<file path="config.mk">
export PLATFORM = asap7
export DESIGN_NAME = booth2_mul_flat
export DESIGN_NICKNAME = d
export VERILOG_FILES = /design/src/rtl/booth2_mul_if.sv /design/src/rtl/booth2_mul.sv /design/src/flat_wrapper.sv
export SDC_FILE = /design/constraint.sdc
export NUM_CORES = 1
export LEC_CHECK = 0
export ABC_CLOCK_PERIOD_IN_PS = 925
export BUFFER_PORTS_ARGS = -buffer_cell BUFx2_ASAP7_75t_R
export CORE_MARGIN = 1
export CORE_UTILIZATION = 35
export CORNER = WC
export DETAILED_ROUTE_END_ITERATION = 16
export PLACE_DENSITY = 0.59
export REMOVE_ABC_BUFFERS = 1
export SLEW_MARGIN = 20
export SYNTH_ARGS = -nofsm -noshare
export SYNTH_HDL_FRONTEND = slang
export SYNTH_SLANG_ARGS = --single-unit
</file>
<file path="constraint.sdc">
# times in ps, capacitances in fF
create_clock -name clk -period 925 [get_ports clk]
set_clock_uncertainty 10 [all_clocks]
set_input_delay 138.75 -clock clk [delete_from_list [all_inputs] [get_ports clk]]
set_output_delay 138.75 -clock clk [all_outputs]
set_load 10 [all_outputs]
</file>
<file path="src/rtl/booth2_mul_if.sv">
// Operand/product bundle for the radix-4 Booth multiplier.
// master drives operands and observes the registered product; slave is the multiplier.
interface booth2_mul_if #(
   parameter int WIDTH = 4
);
   logic                 in_valid;
   logic [WIDTH-1:0]     m;
   logic [WIDTH-1:0]     q;
   logic [2*WIDTH-1:0]   p;
   logic                 out_valid;

   modport master (output in_valid, m, q, input p, out_valid);
   modport slave  (input in_valid, m, q, output p, out_valid);
endinterface

</file>
<file path="src/rtl/booth2_mul.sv">
// Signed WIDTH x WIDTH radix-4 Booth multiplier, full 2*WIDTH product.
// Latency 1 cycle, one operation per cycle, no backpressure; p holds when in_valid=0.
module booth2_mul #(
   parameter int WIDTH = 4
) (
   input logic         clk,
   input logic         rst,
   booth2_mul_if.slave bus
);
   localparam int QE = WIDTH + (WIDTH % 2);
   localparam int N  = QE / 2;
   localparam int PW = 2 * WIDTH;

   logic [PW-1:0] mext;
   logic [QE:0]   qe;
   logic [2:0]    trip;
   logic [PW-1:0] mag;
   logic          neg;
   logic [PW-1:0] acc;
   logic [PW-1:0] prod;

   always_comb begin
      mext = PW'(signed'(bus.m));
      // Sign-extended multiplier with the implicit q[-1]=0 appended at bit 0.
      qe   = {QE'(signed'(bus.q)), 1'b0};
      acc  = '0;
      trip = '0;
      mag  = '0;
      neg  = 1'b0;
      for (int i = 0; i < N; i++) begin
         trip = qe[2*i +: 3];
         case (trip)
            3'b001, 3'b010: begin mag = mext;      neg = 1'b0; end
            3'b011:         begin mag = mext << 1; neg = 1'b0; end
            3'b100:         begin mag = mext << 1; neg = 1'b1; end
            3'b101, 3'b110: begin mag = mext;      neg = 1'b1; end
            default:        begin mag = '0;        neg = 1'b0; end
         endcase
         // Negative digits contribute ~mag plus a +1 injected at the digit's weight.
         acc = acc + ((neg ? ~mag : mag) << (2*i)) + (PW'(neg) << (2*i));
      end
      prod = acc;
   end

   always_ff @(posedge clk) begin
      if (rst) begin
         bus.p         <= '0;
         bus.out_valid <= 1'b0;
      end else begin
         bus.out_valid <= bus.in_valid;
         if (bus.in_valid)
            bus.p <= prod;
      end
   end
endmodule

</file>
<file path="src/flat_wrapper.sv">
// flat-port wrapper written by rule: the top's interface ports become plain ports
module booth2_mul_flat 
#(
   parameter int WIDTH = 4
)
  (clk, rst, bus_in_valid, bus_m, bus_q, bus_p, bus_out_valid);
  booth2_mul_if #(.WIDTH(WIDTH)) bus_i ();
  input logic clk;
  input logic rst;
  input wire logic [$bits(bus_i.in_valid)-1:0] bus_in_valid;
  input wire logic [$bits(bus_i.m)-1:0] bus_m;
  input wire logic [$bits(bus_i.q)-1:0] bus_q;
  output wire logic [$bits(bus_i.p)-1:0] bus_p;
  output wire logic [$bits(bus_i.out_valid)-1:0] bus_out_valid;
  assign bus_i.in_valid = bus_in_valid;
  assign bus_i.m = bus_m;
  assign bus_i.q = bus_q;
  assign bus_p = bus_i.p;
  assign bus_out_valid = bus_i.out_valid;
  booth2_mul #(.WIDTH(WIDTH)) u_core (.clk(clk), .rst(rst), .bus(bus_i));
endmodule
</file>
-- After elaboration in Yosys (flattened, before gate mapping)
Cells that the tools add are included.
Widths: inputs -> output; s select.
- output and inout bits: 9
- logic and storage cells: 27
- bits in registers: 9
- multiplexer cells: 6
- equal/unequal tests: 9
- bitwise operators: 2
- reduce and logical (&&, ||, !) cells: 5
- $add $sub $neg: 3
- operators with widths (kind ; count):
    $pmux 8 s2 ; 1
    $pmux 6 s2 ; 1
    $eq 3x3->1 const B ; 3
    $add 8x1->8 ; 1
    $add 8x3->8 ; 1
    $add 8x8->8 ; 1
    $mux 8 ; 1
    $not 8->8 ; 1
    $eq 3x2->1 const B ; 2
    $mux 6 ; 1
    $not 6->6 ; 1
    $reduce_or 2->1 ; 3
    $eq 2x2->1 const B ; 2
    $reduce_or 4->1 ; 1
    $eq 3x1->1 const B ; 1
    $reduce_or 3->1 ; 1
    $eq 2x1->1 const B ; 1
    $mux 1 ; 2

-- Longest topological paths before layout
Gate-level depths: netlist of run 1.
- depth in word-level cells: 8
- mapped depth: 11
- gate-level depth less buffers: 9

-- Least setup slack after synthesis of run 1
Ideal clock, no wire load.
- kind: input port to flip-flop
- start: input port bus_q[1]
- end: register u_core.bus.p[4] (netlist name)
- slack: 296.8 ps
- buffers on the path: 2
- arrival time: 590.6 ps
- library setup time: 27.6 ps
- stages on the path: 11
- required time: 887.4 ps
- path through: BUFx6f XOR2x1 AO32x1 OR4x1 NAND2x1 FAx1 INVx1 FAx1 NAND2x1 OA211x2 BUFx2
- word-level cells in the longest chain between the ends: 8
- elaborated cells between the ends (all ways): 25
- classes of those cells: add/sub: 3; eq/ne: 9; mux: 6; bitwise: 2; reduce/logical: 5
- RTL lines (element ; line ; RTL):
    start, declared ; flat_wrapper.sv:12 ; input wire logic [$bits(bus_i.q)-1:0] bus_q;
    $eq 2x1->1 / $eq 2x2->1 (equally long branches) ; booth2_mul.sv:32 ; case (trip)
    $reduce_or 2->1 (no source line) ; -- ;
    $pmux 8 s2 ; booth2_mul.sv:32 ;
    $not 8->8 ; booth2_mul.sv:40 ; acc = acc + ((neg ? ~mag : mag) << (2*i)) + (PW'(neg) << (2*i));
    $mux 8 ; booth2_mul.sv:40 ;
    $add 8x1->8 ; booth2_mul.sv:40 ;
    $add 8x8->8 ; booth2_mul.sv:40 ;
    $add 8x3->8 * ; booth2_mul.sv:40 ;
Mark *: on every way between the ends. The rest lies on a longest branch, timed or not.
A chain may end at the register's enable or synchronous reset.

-- Worst setup path in the final report of run 1
- start: input port bus_q[1]
- end: register u_core.bus.p[4] (netlist name)
- word-level cells in the longest chain between the ends: 8
- elaborated cells between the ends (all ways): 25
- classes of those cells: add/sub: 3; eq/ne: 9; mux: 6; bitwise: 2; reduce/logical: 5
- RTL lines (element ; line):
    $eq 2x1->1 / $eq 2x2->1 (equally long branches) ; booth2_mul.sv:32
    $reduce_or 2->1 (no source line) ; --
    $pmux 8 s2 ; booth2_mul.sv:32
    $not 8->8 ; booth2_mul.sv:40
    $mux 8 ; booth2_mul.sv:40
    $add 8x1->8 ; booth2_mul.sv:40
    $add 8x8->8 ; booth2_mul.sv:40
    $add 8x3->8 * ; booth2_mul.sv:40
Marks and branches as above.

==> summary.md, run 1 <==
| Metric | Value |
|---|---|
| Post-CTS Hold Buffers | 0 |
| I/O pin count | 20 |
| Startpoint Class | primary input |
| Final setup vio count | 0 |
| Gr ovfl total | 0 |
| Library cells used by synthesis | 34 |
| H-tree depth | 1 |
| CTS sink count | 9 |
| # rows | 23 |
| FF-to-FF End | u_core.bus.p[6] |
| Post-Syn Area per Cell | about 0.11 µm² |
| PD cells | 2140 nW/µm² |
| Chip height | 8.46 µm |
| Die Span X | 8.46 µm |
| Arr. time, crit path | about 640 ps |
| Family with the most delay on the worst path | simple AND/OR/NAND/NOR gates |
| Num CTS Buffers | 3 |
| Ant. Diodes | 0 |
| Detailed placement HPWL | 208 µm |
| Placed insts | 182 |
| Internal power | 0.0213 mW |
| Die area | 71.6 µm² |
| Count of final max-slew check failures | 0 |
| Vias/cell | 5.94 |
| M3 wire length | around 110 µm |
| Commonest non-fill, non-tap cells in the layout | BUFx2 (23), INVx1 (20), NOR2x1 (9), OA21x2 (9), DFFHQNx1 (9) |
| Core footprint | 39.9 µm² |
| Clk slew on worst S/H paths | 28 ps |
| Area of the multi-input gates | 9.89 µm² |
| Flop pwr share | 30.0% |
| Sequential Area | 2.62 µm² |
| Asr flop ratio synth | 0% |
| Clk Latency, worst-skew pair | 56 ps |
| Worst hold endpoint | u_core.bus.p[7] |
| #FFs+latches synth | 9 |
| GPL Wtd Cong | 0.474 |
| CP required | 952 ps |
| Switching power total | between 0.01 and 0.015 mW |
| Initial Utilization | between 30% and 40% |
| Worst-margin pin slew | around 120 ps |
| Reg2Reg Depth | 3 |
| Setup WS pre-CTS | 247 ps |
| Peak Freq | 1.63 GHz |
| Minimum clock period | 613 ps |
| Yosys top cell area share | 18.0% |
| Wire length on M2 | between 100 and 150 µm |
| Global-route wire length before repair | 438 µm |
| Top cells by area, synth | DFFHQNx1 (18%), OA211x2 (6.4%), OA21x2 (6.3%), INVx1 (6.0%), XOR2x2 (5.5%) |
| CP bufs+invs | 2 |
| DRT iter0 DRCs | 34 |
| CP cell instances | BUFx2 > NOR2x1 > AO32x1 > OR4x1 > NAND2x1 > FAx1 > INVx1 > FAx1 > NAND2x1 > OA211x2 |
| Fill cells | 227 |
| Setup Buffers After CTS | 0 |
| Mapped cell area | 14.6 µm² |
| Worst r2r src | u_core.bus.p[6] |
| Share of cells above drive strength 1 | 41.4% |
| Slowest CP cell | OR4x1 |
| Hold_ws | between 90 and 100 ps |
| Final Net Count | 154 |
| Crit-path max cell delay | about 80 ps |
| Final std cells w/o fill | 186 |
| Clk pwr share | 18.4% |
| Synth Flop Type | DFFHQNx1 |
| Finished Cell Area | 16.5 µm² |
| Largest net degree at the start of global routing | 19 |
| Synth area leader | DFFHQNx1 |
| M4 WL | 21 µm |
| DRC Markers | 0 |
| Sw frac | 39.3% |
| Tot GR Track Use | ~4.8% |
| Tot Pwr | 0.0353 mW |
| Final Hold Viols | 0 |
| CP max FO | 18 |
| Slew headroom | between 60% and 70% |
| YS warnings | 1 |
| Final Util | 41.2% |
| Comb pwr share | 51.6% |
| Setup TNS Final | 0 ps |
| Layout area overhead | 12.7% |
| Element type at the critical path end | flip-flop |
| Average wire per standard cell | 1.36 µm |
| First-pass DRT Iterations | 3 |
| Leading cell type in the layout, fill and taps excluded | BUFx2 |
| Hold path cells | 2 |
| Pleak | around 170 nW |
| Peak supply drop | about 0.54 mV |
| Outcome | finished, final reports clean |
| Vias in the first global route | between 1000 and 1500 |
| MaxCap Viol Count | 0 |
| Cell area after placement | 16.2 µm² |
| CP Class | in2reg |
| Clock Tree Buf Depth | 2 |
| CTS tree | built |
| Final ANT Viol Nets | 0 |
| Worst Hold Class | reg2reg |
| Worst setup margin | 312 ps |
| Vias | 1104 |
| Unrepaired setup endpoints after global routing | false |
| IO Port Bufs | 19 |
| Register area share after synthesis | 18.0% |
| Cells after Synth | 129 |
| CTS root buf | BUFx2 |
| Reg2reg setup slack | around 700 ps |
| WL final | 253 µm |
| Fin crit share | 66.3% |
| Min-Delay Startpoint | u_core.bus.p[7] |
| Post_cts resized | 0 |
[state kept, by name, indices dropped and copies added (netlist names)]
register              count
u_core.bus.out_valid      1
u_core.bus.p              8
[cells in the mapped netlist, types with 3 or more instances]
cell type and instances:
INVx1 20, DFFHQNx1 9, NOR2x1 9, OA21x2 9, BUFx2 8, NAND2x1 8, OA211x2 8, AND3x1 7
XOR2x2 5, AND2x2 4, AO21x1 4, XNOR2x2 4, OAI21x1 3, OR3x1 3
[how the worst max path moves through the flow]
| stage | from | slack [ps] | end | depth (start not counted) |
|---|---|---|---|---|
| after floorplan | bus_q[1] | 353 | u_core.bus.p[4] | 9 |
| after global placement | bus_q[1] | 256 | u_core.bus.p[4] | 10 |
| after detailed placement | bus_q[1] | 247 | u_core.bus.p[4] | 10 |
| after CTS | bus_q[1] | 313 | u_core.bus.p[4] | 10 |
| after global routing | bus_q[1] | 292 | u_core.bus.p[4] | 10 |
| final | bus_q[1] | 312 | u_core.bus.p[4] | 10 |
[power groups by stage]
stage | combinational [mW] | sequential (mW) | clock (mW)
6_report | 0.0182 | 0.0106 | 0.00650
5_1_grt | 0.0191 | 0.0106 | 0.00706
4_1_cts | 0.0183 | 0.0106 | 0.00666
3_5_place_dp | 0.0183 | 0.0109 | 0
3_3_place_gp | 0.0181 | 0.0109 | 0
2_1_floorplan | 0.0147 | 0.0109 | 0
[logic make-up (layout without fill, tap and decap cells)]
logic type | after synthesis | count (layout) | synth area share [%]
and+or+nand+nor | 40 | 40 | 25.6
AOI/OAI and AO/OA | 35 | 35 | 28.1
buffers and inverters | 33 | 44 | 14.4
xor gates and xnor gates | 10 | 10 | 11.1
DFF | 9 | 9 | 18.0
adders and majority gates | 2 | 2 | 2.79
[routing by layer]
metal | track usage (%) | part of all wire (%)
M2 | 11.0 | 42
M3 | 8.75 | 45
M7 | 0 | 0
M4 | 1.62 | 8.3
M6 | 0 | 0
M5 | 2.21 | 3.6
[worst register-to-register path: stages (launching register included)]
cell and delay [ps]:
DFFHQNx1 76, INVx1 21, OA22x2 35, AND4x2 50
[area by class of cell]
cell class,count,share of cell area (%)
Tap cell,46,8.15
Multi-Input combinational cell,87,60.1
Sequential cell,9,15.9
Inverter,21,5.67
Timing Repair Buffer,19,8.41
Clock buffer,4,1.77
Note: power is estimated with default switching activity, not from simulation.
==> inputs of run 2 (changes only) <==
--- a/config.mk
+++ b/config.mk
@@ -5,13 +5,13 @@
 export SDC_FILE = /design/constraint.sdc
 export NUM_CORES = 1
 export LEC_CHECK = 0
-export ABC_CLOCK_PERIOD_IN_PS = 925
+export ABC_CLOCK_PERIOD_IN_PS = 520
 export BUFFER_PORTS_ARGS = -buffer_cell BUFx2_ASAP7_75t_R
 export CORE_MARGIN = 1
 export CORE_UTILIZATION = 35
 export CORNER = WC
 export DETAILED_ROUTE_END_ITERATION = 16
-export PLACE_DENSITY = 0.59
+export PLACE_DENSITY = 0.61
 export REMOVE_ABC_BUFFERS = 1
 export SLEW_MARGIN = 20
 export SYNTH_ARGS = -nofsm -noshare
==> constraint.sdc (replaced) <==
# times in ps, capacitances in fF
create_clock -name clk -period 520 [get_ports clk]
set_clock_uncertainty 10 [all_clocks]
set_input_delay 78 -clock clk [delete_from_list [all_inputs] [get_ports clk]]
set_output_delay 78 -clock clk [all_outputs]
set_load 10 [all_outputs]
==> run 2 against run 1 <==
Net effect: combinational power increased by 100%; flip-flop and latch count unchanged; routed wire length increased by 7.5%; critical path depth rose by 1; non-clock buffer count grew 29; hold slack got worse by 29 ps; via count is 4.9% higher; final area is 13% higher; critical endpoint unchanged; largest power group unchanged.
==> summary.md, run 2 (synthesis results as in run 1) <==
| Metric | Value |
|---|---|
| Outcome | finished, final reports clean |
| CP max FO | 8 |
| Average wire per standard cell | 1.27 µm |
| Share of cells above drive strength 1 | 51.5% |
| Min-Delay Startpoint | rst |
| Tot Pwr | 0.0670 mW |
| CP Class | in2reg |
| Biggest regs | u_core.bus.p: 8 flops, u_core.bus.out_valid: 1 flops |
| Detailed placement HPWL | 242 µm |
| Vias/cell | 5.39 |
| Core footprint | 39.9 µm² |
| Global-route wire length before repair | 465 µm |
| Worst Setup SP | bus_q[1] |
| Vias | between 1000 and 1500 |
| Clk Latency, worst-skew pair | approximately 56 ps |
| Final setup vio count | 0 |
| Slew headroom | 67.5% |
| Setup Buffers After CTS | 0 |
| Chip height | between 8 and 9 µm |
| Layout area overhead | 27.4% |
| FF-to-FF End | u_core.bus.p[6] |
| Max reg flops | 8 |
| DRC Markers | 0 |
| Peak Freq | 2.10 GHz |
| # rows | 23 |
| Worst r2r src | u_core.bus.p[6] |
| Tot GR Track Use | 5.03% |
| DRT iter0 DRCs | 27 |
| Ant. Diodes | 0 |
| Startpoint Class | primary input |
| CP required | 547 ps |
| PD cells | 3600 nW/µm² |
| Initial Utilization | 36.6% |
| Clock Tree Buf Depth | 2 |
| Reg2Reg Depth | 3 |
| Num CTS Buffers | 3 |
| Pleak | 197 nW |
| Post_cts resized | 0 |
| Die area | 71.6 µm² |
| Wire length on M2 | 105 µm |
| Post-CTS Hold Buffers | 0 |
| M4 WL | 24 µm |
| Leading cell type in the layout, fill and taps excluded | BUFx2 |
| Die Span X | 8.46 µm |
| Fill cells | approximately 220 |
| CP endpoint | u_core.bus.p[4] |
| Minimum clock period | 476 ps |
| Unrepaired setup endpoints after global routing | false |
| M3 wire length | approximately 140 µm |
| Final Net Count | 183 |
| Worst-margin pin slew | 104 ps |
| Arr. time, crit path | between 500 and 600 ps |
| H-tree depth | 1 |
| Count of final max-slew check failures | 0 |
| Reg2reg setup slack | just over 300 ps |
| CTS tree | built |
| Gr ovfl total | 0 |
| Vias in the first global route | 1181 |
| I/O pin count | 20 |
| CTS sink count | 9 |
| MaxCap Viol Count | 0 |
| WL final | around 270 µm |
| Clk slew on worst S/H paths | 26 ps |
| Element type at the critical path end | flip-flop |
| IO Port Bufs | 19 |
| Commonest non-fill, non-tap cells in the layout | BUFx2 (49), INVx1 (20), NOR2x1 (9), OA21x2 (9), DFFHQNx1 (9) |
| GPL Wtd Cong | 0.495 |
| Final ANT Viol Nets | 0 |
| Peak supply drop | between 0.8 and 0.9 mV |
| Fin crit share | 91.5% |
| Worst Hold Class | in2reg |
| CTS root buf | BUFx2 |
| First-pass DRT Iterations | 2 |
| Top reg by flops | u_core.bus.p |
| Largest net degree at the start of global routing | 12 |
| Final Hold Viols | 0 |
| Setup TNS Final | 0 ps |
-- run 2: cell count changes in the layout (fill, tap and decap cells not counted), sizes merged --
cell and delta:
BUF +29
-- run 2: layout make-up --
cell class              count  area, µm²  area share, %
multi-input cells          87       9.89           53.1
repair buffers             48       3.54           19.0
flip-flops and latches      9       2.62           14.1
well taps                  46       1.34           7.20
inverters                  21      0.933           5.01
clock buffers               4      0.292           1.57
-- run 2: worst min-delay path by stage --
stage                           end  slack, ps  cells past startpoint
4_1_cts        u_core.bus.out_valid         70                      2
6_report            u_core.bus.p[0]         70                      3
3_3_place_gp        u_core.bus.p[7]         99                      2
3_5_place_dp        u_core.bus.p[0]        100                      2
2_1_floorplan  u_core.bus.out_valid         79                      1
5_1_grt        u_core.bus.out_valid         70                      2
-- run 2: worst max-delay path, stage by stage --
cell and delay [ps]:
BUFx2 34, BUFx3 42, XOR2x2 45, AO22x1 50, OAI21x1 28, INVx1 25
FAx1 37, INVx1 26, FAx1 71, NAND2x1 24, OA211x2 41
-- run 2: metrics by stage --
stage | setup slack, ps | utilization [%] | area [µm²] | hold slack, ps | std cells
detailed placement | -25.1 | 45.9 | 18.3 | 99.8 | 211
finish | 44.3 | 46.7 | 18.6 | 69.9 | 215
global route | 26.9 | 46.7 | 18.6 | 69.6 | 215
CTS | 41.4 | 46.7 | 18.6 | 69.9 | 215
floorplan | 8.81 | - | 13.4 | 79.0 | 117
global placement | -15.7 | 45.9 | 18.3 | 98.9 | 211
-- run 2: per-layer routing --
metal	share of wire [%]	GRT usage, %
M2	39	9.83
M3	50	10.8
M4	8.8	2.22
M5	2.2	1.58
M6	0	0
M7	0	0
-- run 2: power by group --
part	internal, mW	leakage, nW	switching [mW]
sequential	0.0181	25.4	0.000702
clock	0.00604	3.77	0.00535
combinational	0.0170	168	0.0196
total	0.0412	197	0.0256
==> inputs of run 3 (changes only) <==
--- a/config.mk
+++ b/config.mk
@@ -6,7 +6,7 @@
 export NUM_CORES = 1
 export LEC_CHECK = 0
 export ABC_CLOCK_PERIOD_IN_PS = 520
-export BUFFER_PORTS_ARGS = -buffer_cell BUFx2_ASAP7_75t_R
+export BUFFER_PORTS_ARGS = -buffer_cell BUFx4_ASAP7_75t_R
 export CORE_MARGIN = 1
 export CORE_UTILIZATION = 35
 export CORNER = WC
==> run 3 against run 2 <==
Net effect: setup slack improved by 1.8 ps; sequential share of layout area fell by 0.29 points; highest routed layer unchanged; flip-flop and latch count did not move; clock-buffer cell count did not move.
==> summary.md, run 3 (synthesis results as in run 1) <==
| Metric | Value |
|---|---|
| Average wire per standard cell | 1.25 µm |
| Vias in the first global route | 1166 |
| M4 WL | 21 µm |
| Peak Freq | 2.11 GHz |
| CTS tree | built |
| Tot Pwr | 0.0681 mW |
| Final setup vio count | 0 |
| CP cell instances | BUFx4 > BUFx6f > XOR2x2 > AO22x1 > OAI21x1 > INVx1 > FAx1 > INVx1 > FAx1 > NAND2x1 > OA211x2 |
| Hold path cells | 2 |
| Count of final max-slew check failures | 0 |
| Leading cell type in the layout, fill and taps excluded | BUFx2 |
| Worst hold endpoint | u_core.bus.out_valid |
| Clock Tree Buf Depth | 2 |
| Core footprint | 39.9 µm² |
| Post-CTS Hold Buffers | 0 |
| Unrepaired setup endpoints after global routing | false |
| Tot GR Track Use | ~5.1% |
| Num CTS Buffers | 3 |
| FF-to-FF End | u_core.bus.p[6] |
| Commonest non-fill, non-tap cells in the layout | BUFx2 (27), INVx1 (20), BUFx4 (19) |
| IO Port Bufs | 19 |
| Internal power | 0.0425 mW |
| Flop pwr share | 27.7% |
| Largest net degree at the start of global routing | 12 |
| MaxCap Viol Count | 0 |
| Peak supply drop | between 0.7 and 0.8 mV |
| Biggest regs | u_core.bus.p: 8 flops, u_core.bus.out_valid: 1 flops |
| Startpoint Class | primary input |
| CTS root buf | BUFx2 |
| Worst Hold Class | in2reg |
| Post_cts resized | 0 |
| Wire length on M2 | 97 µm |
| Die Span X | 8.46 µm |
| Finished Cell Area | 19.0 µm² |
| M3 wire length | 144 µm |
| Layout area overhead | 30.1% |
| Setup WS pre-CTS | -20.9 ps |
| Sw frac | 37.3% |
| Worst setup margin | 46.1 ps |
| CTS sink count | 9 |
| Min-Delay Startpoint | bus_in_valid |
| Pleak | 214 nW |
| DRT iter0 DRCs | 30 |
| CP required | 546 ps |
| Minimum clock period | 474 ps |
| CP Class | in2reg |
| Detailed placement HPWL | 241 µm |
| Final ANT Viol Nets | 0 |
| Reg2Reg Depth | 3 |
| Final Hold Viols | 0 |
| Arr. time, crit path | about 500 ps |
| GPL Wtd Cong | 0.469 |
| Slew headroom | 67.8% |
| I/O pin count | 20 |
| DRC Markers | 0 |
| Element type at the critical path end | flip-flop |
| Setup Buffers After CTS | 0 |
| Global-route wire length before repair | roughly 470 µm |
| CP max FO | 10 |
| Worst-margin pin slew | around 100 ps |
| Worst Setup SP | bus_q[1] |
| Share of cells above drive strength 1 | between 50% and 60% |
| Vias/cell | 5.53 |
| Final Net Count | 180 |
| Clk slew on worst S/H paths | between 20 and 30 ps |
| # rows | 23 |
| Clk pwr share | 16.7% |
| First-pass DRT Iterations | 3 |
| Slowest CP cell | FAx1 |
| Fin crit share | 91.1% |
| H-tree depth | 1 |
| Reg2reg setup slack | 312 ps |
| Chip height | 8.46 µm |
| Fill cells | 250 |
| Switching power total | 0.0254 mW |
| Gr ovfl total | 0 |
| Ant. Diodes | 0 |
| Clk Latency, worst-skew pair | about 56 ps |
| Top reg by flops | u_core.bus.p |
| Initial Utilization | 36.6% |
| Vias | 1173 |
| Cell area after placement | 18.7 µm² |
| Outcome | finished, final reports clean |
| Max reg flops | 8 |
| WL final | 266 µm |
| Crit-path max cell delay | 71 ps |
| Worst r2r src | u_core.bus.p[6] |
| PD cells | between 3000 and 4000 nW/µm² |
| Comb pwr share | ~56% |
| Die area | 71.6 µm² |
==> run 3: routing by layer <==
layer	vias up	GRT usage, %	share of wire [%]
M2	626	9.71	36
M7	-	0	0
M3	39	11.8	54
M4	6	1.44	7.9
M5	0	1.26	0.75
M1	502	-	-
M6	0	0	0
==> run 3: layout make-up <==
type,instances,area (µm²),share of cell area [%]
multi-input cells,87,9.89,52.0
inverters,21,0.933,4.91
repair buffers,45,3.94,20.7
flip-flops and latches,9,2.62,13.8
clock buffers,4,0.292,1.53
well taps,46,1.34,7.06
==> run 3: worst max path at each step <==
stage and endpoint:
4_1_cts u_core.bus.p[4], 6_report u_core.bus.p[4], 3_5_place_dp u_core.bus.p[4], 2_1_floorplan u_core.bus.p[4]
5_1_grt u_core.bus.p[4], 3_3_place_gp u_core.bus.p[4]
==> run 3: power by group through the flow <==
stage,logic [mW],clock network (mW),registers (mW)
2_1_floorplan,0.0261,0,0.0193
3_3_place_gp,0.0378,0,0.0194
3_5_place_dp,0.0381,0,0.0194
4_1_cts,0.0381,0.0116,0.0189
5_1_grt,0.0396,0.0122,0.0189
6_report,0.0378,0.0114,0.0188
==> run 3: stage by stage <==
step                TNS (ps)  util (%)  hold slack, ps  std cells
CTS                        0      47.6            69.9        212
detailed placement     -32.2      46.9            99.3        208
finish                     0      47.6            70.8        212
global route               0      47.6            70.1        212
floorplan                  0         -            79.0        117
global placement       -24.5      46.9            99.0        208
==> run 3: worst max-delay path, delay by kind of cell <==
family          cells  cell delay [ps]
fa+ha+maj           2              107
xor+xnor            1               45
buf+inv             4              127
simple gates        1               23
compound gates      3              117
